[src/rtl/buzzer_arbiter.sv]
// Shares one time-multiplexed buzzer drive among NUM_REQ latched alarm requests.
// Round-robin by default; define BUZZER_ARB_FIXED_PRIORITY_EN for lowest-index-wins selection.
module buzzer_arbiter #(
  parameter int unsigned NUM_REQ    = 3,
  parameter int unsigned ON_CYCLES  = 31,
  parameter int unsigned GAP_CYCLES = 4,
  parameter int unsigned CNT_W      = 5
) (
  input  logic               clk,
  input  logic               rst,
  input  logic               ena,
  input  logic [NUM_REQ-1:0] req,
  input  logic               clear,
  output logic [NUM_REQ-1:0] buzz,
  output logic               busy,
  output logic [NUM_REQ-1:0] pending,
  output logic [NUM_REQ-1:0] overrun
);

  localparam int unsigned IDX_W    = (NUM_REQ > 1) ? $clog2(NUM_REQ) : 1;
  localparam int unsigned ON_LOAD  = ON_CYCLES - 1;
  localparam int unsigned GAP_LOAD = (GAP_CYCLES > 0) ? GAP_CYCLES - 1 : 0;

  typedef enum logic [1:0] {S_IDLE, S_ON, S_GAP} state_t;

  state_t             r_state, w_state_nx;
  logic [CNT_W-1:0]   r_cnt, w_cnt_nx;
  logic [NUM_REQ-1:0] r_buzz, w_buzz_nx;
  logic [NUM_REQ-1:0] r_pend, w_pend_nx;
  logic [NUM_REQ-1:0] r_ovr, w_ovr_nx;
  logic               r_busy;
  logic [NUM_REQ-1:0] w_take;
  logic               w_found;
  logic [IDX_W-1:0]   w_sel;

`ifdef BUZZER_ARB_FIXED_PRIORITY_EN
  // Lowest set pending index wins (descending scan, last hit kept).
  always_comb begin
    w_found = 1'b0;
    w_sel   = '0;
    for (int i = NUM_REQ - 1; i >= 0; i--) begin
      if (r_pend[IDX_W'(i)]) begin
        w_found = 1'b1;
        w_sel   = IDX_W'(i);
      end
    end
  end
`else
  logic [IDX_W-1:0] r_last, w_last_nx;

  // First set bit after r_last, wrapping; descending offset scan keeps the nearest.
  always_comb begin
    w_found = 1'b0;
    w_sel   = '0;
    for (int unsigned off = NUM_REQ; off >= 1; off--) begin
      int unsigned idx;
      idx = (32'(r_last) + off) % NUM_REQ;
      if (r_pend[IDX_W'(idx)]) begin
        w_found = 1'b1;
        w_sel   = IDX_W'(idx);
      end
    end
  end
`endif

  always_comb begin
    w_state_nx = r_state;
    w_cnt_nx   = r_cnt;
    w_buzz_nx  = r_buzz;
    w_take     = '0;
`ifndef BUZZER_ARB_FIXED_PRIORITY_EN
    w_last_nx  = r_last;
`endif
    case (r_state)
      S_IDLE: begin
        w_buzz_nx = '0;
        if (w_found) begin
          w_take     = NUM_REQ'(1) << w_sel;
          w_buzz_nx  = NUM_REQ'(1) << w_sel;
          w_cnt_nx   = CNT_W'(ON_LOAD);
          w_state_nx = S_ON;
`ifndef BUZZER_ARB_FIXED_PRIORITY_EN
          w_last_nx  = w_sel;
`endif
        end
      end
      S_ON: begin
        if (r_cnt != '0) begin
          w_cnt_nx = r_cnt - CNT_W'(1);
        end else begin
          w_buzz_nx = '0;
          if (GAP_CYCLES > 0) begin
            w_cnt_nx   = CNT_W'(GAP_LOAD);
            w_state_nx = S_GAP;
          end else begin
            w_cnt_nx   = '0;
            w_state_nx = S_IDLE;
          end
        end
      end
      S_GAP: begin
        w_buzz_nx = '0;
        if (r_cnt != '0) w_cnt_nx = r_cnt - CNT_W'(1);
        else             w_state_nx = S_IDLE;
      end
      default: begin
        w_buzz_nx  = '0;
        w_cnt_nx   = '0;
        w_state_nx = S_IDLE;
      end
    endcase

    // A re-request on the grant edge re-queues without flagging overrun.
    w_pend_nx = (r_pend & ~w_take) | req;
    w_ovr_nx  = r_ovr | (req & r_pend & ~w_take);

    if (clear) begin
      w_state_nx = S_IDLE;
      w_cnt_nx   = '0;
      w_buzz_nx  = '0;
      w_pend_nx  = '0;
      w_ovr_nx   = '0;
`ifndef BUZZER_ARB_FIXED_PRIORITY_EN
      w_last_nx  = r_last;
`endif
    end
  end

  always_ff @(posedge clk) begin
    if (rst) begin
      r_state <= S_IDLE;
      r_cnt   <= '0;
      r_buzz  <= '0;
      r_pend  <= '0;
      r_ovr   <= '0;
      r_busy  <= 1'b0;
`ifndef BUZZER_ARB_FIXED_PRIORITY_EN
      r_last  <= IDX_W'(NUM_REQ - 1);
`endif
    end else if (ena) begin
      r_state <= w_state_nx;
      r_cnt   <= w_cnt_nx;
      r_buzz  <= w_buzz_nx;
      r_pend  <= w_pend_nx;
      r_ovr   <= w_ovr_nx;
      r_busy  <= (w_state_nx != S_IDLE);
`ifndef BUZZER_ARB_FIXED_PRIORITY_EN
      r_last  <= w_last_nx;
`endif
    end
  end

  assign buzz    = r_buzz;
  assign busy    = r_busy;
  assign pending = r_pend;
  assign overrun = r_ovr;

endmodule

[config.mk]
export PLATFORM = ihp-sg13g2
export DESIGN_NAME = buzzer_arbiter
export DESIGN_NICKNAME = d
export VERILOG_FILES = /design/src/rtl/buzzer_arbiter.sv
export SDC_FILE = /design/constraint.sdc
export NUM_CORES = 1
export LEC_CHECK = 0
export BUFFER_PORTS_ARGS = -buffer_cell sg13g2_buf_2
export CAP_MARGIN = 25
export CORE_MARGIN = 24
export CORE_UTILIZATION = 30
export CTS_BUF_LIST = sg13g2_buf_8
export DETAILED_ROUTE_END_ITERATION = 8
export PLACE_DENSITY = 0.52
export SLEW_MARGIN = 20
export SYNTH_ARGS = -nofsm -noshare
export SYNTH_HDL_FRONTEND = slang
export SYNTH_SLANG_ARGS = --single-unit
[constraint.sdc]
create_clock -name clk -period 2.7 [get_ports clk]
set_input_delay 0.54 -clock clk [delete_from_list [all_inputs] [get_ports clk]]
set_output_delay 0.54 -clock clk [all_outputs]
set_load 0.01 [all_outputs]
==> results_dict.tcl, run 1 <==
set metrics [dict create \
    final_cells 190 \
    netlist_area_um2 2230 \
    hold_buffers 0 \
    slowest_delay_ns 0.26 \
    initial_core_util 0.313 \
    syn_inst 152 \
    leakage_nw 299 \
    final_util 0.351 \
    antenna_left 0 \
    antenna_found_initial 0 \
    critical_path_class "in2reg" \
    finalCriticalPeriod_ns 1.31 \
    routed_wl_mm 4.14 \
    synth_top_area_frac 0.417 \
    synth_area_leaders "dfrbpq_1 (42%), o21ai_1 (8.5%), a21oi_1 (6.9%)" \
    synth_comb_area_leader "simple AND/OR/NAND/NOR gates" \
    n_tap_cell 0 \
    finalSetupTns_ns 0 \
    fin_worst_skew_ns 0.00273 \
    synth.area.mux_share 0 \
    slew-limit-headroom 0.887 \
    row_count 22 \
    wl_per_cell_um 21.8 \
    antenna_cells 0 \
    path_buf_inv 1 \
    p_per_area_nw_per_um2 272 \
    critPathMaxFanout 8 \
    run_status "complete, no violations" \
    slowest_stage "nand3b_1" \
    via_per_inst 6.08 \
    avgSynthCellArea_um2 14.7 \
    grt_setup_unrepaired "false" \
    post_cts_resized 0 \
    cts_setup_buffers 0 \
    fillers 474 \
    grt_max_degree 9 \
    dieArea_um2 18000 \
    gr-usage-all-layers 0.0338 \
    synthTopCellsByCount "o21ai_1 (21), dfrbpq_1 (19), a21oi_1 (17)" \
    clk_pin_slew_ns 0.03 \
    synth-xor-area-share 0 \
    synth-seq-area-share 0.417 \
    end_kind "flip-flop" \
    setup_viol 0 \
    post-synth-top-count-cell "o21ai_1" \
    maxCapViolCount 0 \
    core-area_um2 7150 \
    io-pin-count 17 \
    drt_first_pass_iters 4 \
    cp_top_family "simple AND/OR/NAND/NOR gates" \
    synth_top_area_cell "dfrbpq_1" \
    hold_violations 0 \
    p_sw_frac 0.185 \
    vias 1156 \
    drc 0 \
    io_buffers 16 \
    area_growth_pct 12.3 \
    drive_above_1_share 0.132 \
    grt_overflow_total 0 \
    vdd_drop_max_mv 2.10 \
    startpoint_type "primary input" \
    hold_class "reg2reg" \
    cts-buffers-inserted 5 \
    slew_viol_final 0 \
    ys_warn_count 1 \
    die_w_um 134 \
    cts_max_level 2 \
    drv_fanout 0 \
    worst_pin_slew_ns 0.284 \
    fin_nets 198 \
    timing.final.crit_share 0.486 \
    cp_data_required_time_ns 2.72 \
    dp_cells 184 \
    cts_max_path_buffers 2 \
    cts.sinks 19 \
    yosys.cell_types.count 28 \
    cts_root_buf "buf_8" \
    drtIter0Drc 82 \
    pwr-share-comb 0.100 \
    ys_ff_latch 19 \
    yosys.area_share.simple 0.257 \
    synth_compound_area_frac 0.224 \
    hpwl_mm 3.28 \
    critPathArrivalTime_ns 1.34 \
    die_height_um 134 \
    clkPwrFrac 0.314 \
    timing.fmax_mhz 761 \
    ff2ff_setup_slack_ns 1.52 \
    p_sw_uw 126 \
    clk_latency_ns 0.14 \
    synth-main-ff-cell "dfrbpq_1" \
    p_int_uw 556 \
    grt_pass1_wl_mm 6.66 \
    cts_tree "done" \
    grt_pass1_vias 1110 \
    sequentialPowerShare 0.586 \
    gp_congestion 0.497 \
    path_cells "buf_2 -> nor3_2 -> nand3b_1 -> nor2_2 -> nor2b_1 -> a21o_1" \
]
[worst reg2reg max path, stage by stage (launching register included)]
cell	delay (ns)
dfrbpq_1	0.18
buf_1	0.15
nor3_2	0.17
nand3b_1	0.26
nor2_2	0.09
nor2b_1	0.12
a21o_1	0.08
[through the flow]
stage	power [mW]	hold WS [ns]	instance area, µm²	worst slack (ns)
3_3_place_gp	0.471	0.276	2380	1.27
4_1_cts	0.689	0.285	2510	1.41
3_5_place_dp	0.471	0.277	2380	1.26
5_1_grt	0.713	0.309	2510	1.30
2_1_floorplan	0.459	0.287	2360	1.45
6_report	0.682	0.279	2510	1.39
[layout by cell type (no fill, tap or decap), types with 2 or more instances in the layout]
cell / count
a21oi_1: 17
nand3b_1: 3
a22oi_1: 2
nand2_1: 10
nand4_1: 3
buf_8: 5
tiehi: 19
nand3_1: 10
or2_1: 3
inv_1: 12
and2_1: 5
nand2b_1: 5
buf_2: 16
a21o_1: 6
nor3_1: 3
buf_1: 5
dfrbpq_1: 19
a221oi_1: 3
nor2b_1: 4
o21ai_1: 21
nor2_1: 13
[routing by layer]
layer   routed length [µm]  GRT usage  part of all wire
Metal3                1980     0.0570              0.48
Metal4                 123          0             0.030
Metal5                   0          0                 0
Metal2                2040     0.0807              0.49
[sequential cells by signal (all words and copies together), names as in the netlist]
| name | cells |
|---|---|
| r_cnt | 5 |
| overrun | 3 |
| busy | 1 |
| pending | 3 |
| r_last | 2 |
| r_state | 2 |
| buzz | 3 |
[area by class of cell]
| class | count | area [µm²] | area share |
|---|---|---|---|
| tie cells | 19 | 138 | 0.0550 |
| multi-input cells | 114 | 1070 | 0.428 |
| clock inverters | 1 | 5.44 | 0.00217 |
| flip-flops and latches | 19 | 931 | 0.371 |
| inverters | 11 | 59.9 | 0.0239 |
| repair buffers | 21 | 181 | 0.0724 |
| clock buffers | 5 | 118 | 0.0470 |
[worst paths after layout]
check,from,end,cells past startpoint
worst max-delay path,clear,buzz[0]$_SDFFE_PP0P_,6
worst min-delay path,overrun[0]$_SDFFE_PP0P_,overrun[0]$_SDFFE_PP0P_,2
worst max register to register,r_state[0]$_SDFFE_PP0P_,buzz[0]$_SDFFE_PP0P_,6
worst min register to register,overrun[0]$_SDFFE_PP0P_,overrun[0]$_SDFFE_PP0P_,2
[kinds of logic (layout without fill, tap and decap cells)]
group | Yosys count | count (layout)
simple gates | 64 | 64
compound gates | 50 | 50
flops | 19 | 19
buf+inv | 18 | 38
other cells | 1 | 19
[power by group through the flow]
| stage | clock, mW | sequential [mW] | combinational [mW] |
|---|---|---|---|
| 3_5_place_dp | 0 | 0.403 | 0.0677 |
| 3_3_place_gp | 0 | 0.403 | 0.0680 |
| 5_1_grt | 0.235 | 0.401 | 0.0771 |
| 6_report | 0.214 | 0.400 | 0.0681 |
| 4_1_cts | 0.221 | 0.400 | 0.0681 |
| 2_1_floorplan | 0 | 0.402 | 0.0569 |
(Power assumes the default switching activity.)
==> run 2: changes to the inputs <==
--- a/config.mk
+++ b/config.mk
@@ -11,7 +11,7 @@
 export CORE_UTILIZATION = 30
 export CTS_BUF_LIST = sg13g2_buf_8
 export DETAILED_ROUTE_END_ITERATION = 8
-export PLACE_DENSITY = 0.52
+export PLACE_DENSITY = 0.53
 export SLEW_MARGIN = 20
 export SYNTH_ARGS = -nofsm -noshare
 export SYNTH_HDL_FRONTEND = slang
==> constraint.sdc (replaced) <==
create_clock -name clk -period 1.1 [get_ports clk]
set_input_delay 0.22 -clock clk [delete_from_list [all_inputs] [get_ports clk]]
set_output_delay 0.22 -clock clk [all_outputs]
set_load 0.01 [all_outputs]
==> run 2 against run 1 <==
  * Largest cell class unchanged
  * Critical endpoint is now r_cnt[1]$_SDFFE_PP0P_
  * Clock skew about the same
  * Non-clock buffer count up 16
  * Combinational power rose to 2.8 times the previous value
  * First-iteration DRC count up 33%
  * Highest routed layer is now Metal5
  * Clock power up 150%
==> results_dict.tcl, run 2 (same netlist as run 1, synthesis figures left out) <==
set metrics [dict create \
    grt_pass1_vias 1161 \
    critPathMaxFanout 5 \
    p_total_mw 1.70 \
    p_sw_frac 0.187 \
    antenna_left 0 \
    gr-usage-all-layers 0.0338 \
    ff_latch_area_um2 933 \
    drc 0 \
    largest_register_ffs 5 \
    grt_overflow_total 0 \
    pwr-share-comb 0.113 \
    routed_wl_mm 4.26 \
    initial_core_util 0.313 \
    die_w_um 134 \
    grt_max_degree 9 \
    cts_root_buf "buf_8" \
    startpoint_type "flip-flop" \
    critPathArrivalTime_ns 1.03 \
    multi_input_area_um2 1070 \
    setup.worst_path.start "r_cnt[3]$_SDFFE_PP0P_" \
    cts_tree "done" \
    drt_first_pass_iters 5 \
    wl_per_cell_um 20.7 \
    hold_violations 0 \
    grt_pass1_wl_mm 6.72 \
    reg2reg_from "r_cnt[3]$_SDFFE_PP0P_" \
    drive_above_1_share 0.141 \
    sequentialPowerShare 0.577 \
    clk_latency_ns 0.14 \
    n_tap_cell 0 \
    layout_common_cells "o21ai_1 (21), tiehi (19), buf_2 (19)" \
    rr_endpoint "r_cnt[1]$_SDFFE_PP0P_" \
    path_cells "or3_1 -> o21ai_1 -> a21oi_2 -> buf_2 -> a221oi_1" \
    worst_pin_slew_ns 0.255 \
    wl_metal4_um 77 \
    clk_pin_slew_ns 0.03 \
    p_per_area_nw_per_um2 644 \
    whs_path_depth 2 \
    fillers 487 \
    dieArea_um2 18000 \
    vias 1162 \
    end_kind "flip-flop" \
    run_status "complete, no violations" \
    p_sw_uw 317 \
    slowest_delay_ns 0.20 \
    min_to "r_last[0]$_SDFFE_PP0P_" \
    antenna_cells 0 \
    finalCriticalPeriod_ns 1.04 \
    cts_max_path_buffers 2 \
    slowest_stage "or3_1" \
    maxCapViolCount 0 \
    row_count 22 \
    final_common_cell "o21ai_1" \
    regMostFlops "r_cnt" \
    core-area_um2 7150 \
    vdd_drop_max_mv 4.00 \
    fin_worst_skew_ns 0.00322 \
    antenna_found_initial 0 \
    gp_congestion 0.499 \
    grt_setup_unrepaired "false" \
    reg2reg_depth 5 \
    finalSetupTns_ns 0 \
    via_per_inst 5.64 \
    timing.final.crit_share 0.949 \
    cts.sinks 19 \
    setup_viol 0 \
    ff2ff_setup_slack_ns 0.06 \
    hold_class "in2reg" \
    min-delay-start "rst" \
    critical_path_class "reg2reg" \
    io_buffers 16 \
    routed-wl-metal3_mm 1.89 \
    p_int_mw 1.38 \
    cts-buffers-inserted 5 \
    cp_data_required_time_ns 1.09 \
    hpwl_mm 3.49 \
    wl_metal2_mm 2.29 \
    io-pin-count 17 \
    fin_nets 214 \
    timing.fmax_mhz 957 \
    drv_fanout 0 \
    leakage_nw 288 \
    slew-limit-headroom 0.898 \
    slew_viol_final 0 \
    drtIter0Drc 109 \
    clkPwrFrac 0.310 \
    area_growth_pct 17.8 \
    cts_max_level 2 \
    die_height_um 134 \
]
## run 2: cell types whose count changed in the layout (fill, tap and decap cells not counted)
cell / previous run / this run
buf_2: 16 / 19
dfrbpq_2: 0 / 1
buf_1: 5 / 18
dfrbpq_1: 19 / 18
## run 2: worst max-delay path by stage
| stage | endpoint | slack [ns] | cells after the start |
|---|---|---|---|
| global placement | r_cnt[0]$_SDFFE_PP0P_ | 0.09 | 6 |
| floorplan | r_cnt[4]$_SDFFE_PP0P_ | 0.12 | 6 |
| CTS | r_cnt[1]$_SDFFE_PP0P_ | 0.08 | 5 |
| global route | buzz[0]$_SDFFE_PP0P_ | 0.002 | 5 |
| finish | r_cnt[1]$_SDFFE_PP0P_ | 0.06 | 5 |
| detailed placement | r_cnt[1]$_SDFFE_PP0P_ | 0.09 | 5 |
## run 2: power groups by stage
stage / combinational (mW) / sequential [mW] / clock, mW
floorplan: 0.140 / 0.987 / 0
global placement: 0.184 / 0.985 / 0
detailed placement: 0.184 / 0.985 / 0
CTS: 0.185 / 0.977 / 0.539
global route: 0.219 / 0.980 / 0.565
finish: 0.192 / 0.978 / 0.526
## run 2: layout make-up
cell class                 instances  share of cell area
clock buffer                       5              0.0448
sequential                        19               0.354
clock inverter                     1             0.00207
timing repair buffer              37               0.115
inverter                          11              0.0228
multi-input combinational        114               0.408
tie                               19              0.0524
## run 2: per-layer routing
metal | vias up | track usage | share of wire
Metal1 | 636 | - | -
Metal5 | - | 0 | 0.0012
Metal4 | 2 | 0.000778 | 0.018
Metal2 | 508 | 0.0817 | 0.54
Metal3 | 16 | 0.0557 | 0.44
## run 2: critical path: cells and delay by family, from the launching register on
kind | cells | cell delay (ns)
compound gates | 3 | 0.40
simple gates | 1 | 0.20
flops | 1 | 0.19
buf+inv | 1 | 0.10
## run 2: what timing repair did
action                                  in CTS  in global routing
endpoints found under the setup margin       0                  6
resized for setup                            0                  2
setup buffers                                0                  2
hold buffers                                 0                  0
## run 2: stage by stage
stage	utilization	hold slack (ns)	instances	worst slack, ns	cell area, µm²
2_1_floorplan	-	0.287	170	0.122	2360
3_3_place_gp	0.348	0.273	198	0.0943	2490
3_5_place_dp	0.348	0.277	198	0.0926	2490
4_1_cts	0.366	0.231	204	0.0774	2610
5_1_grt	0.368	0.239	206	0.00166	2630
6_report	0.368	0.239	206	0.0556	2630
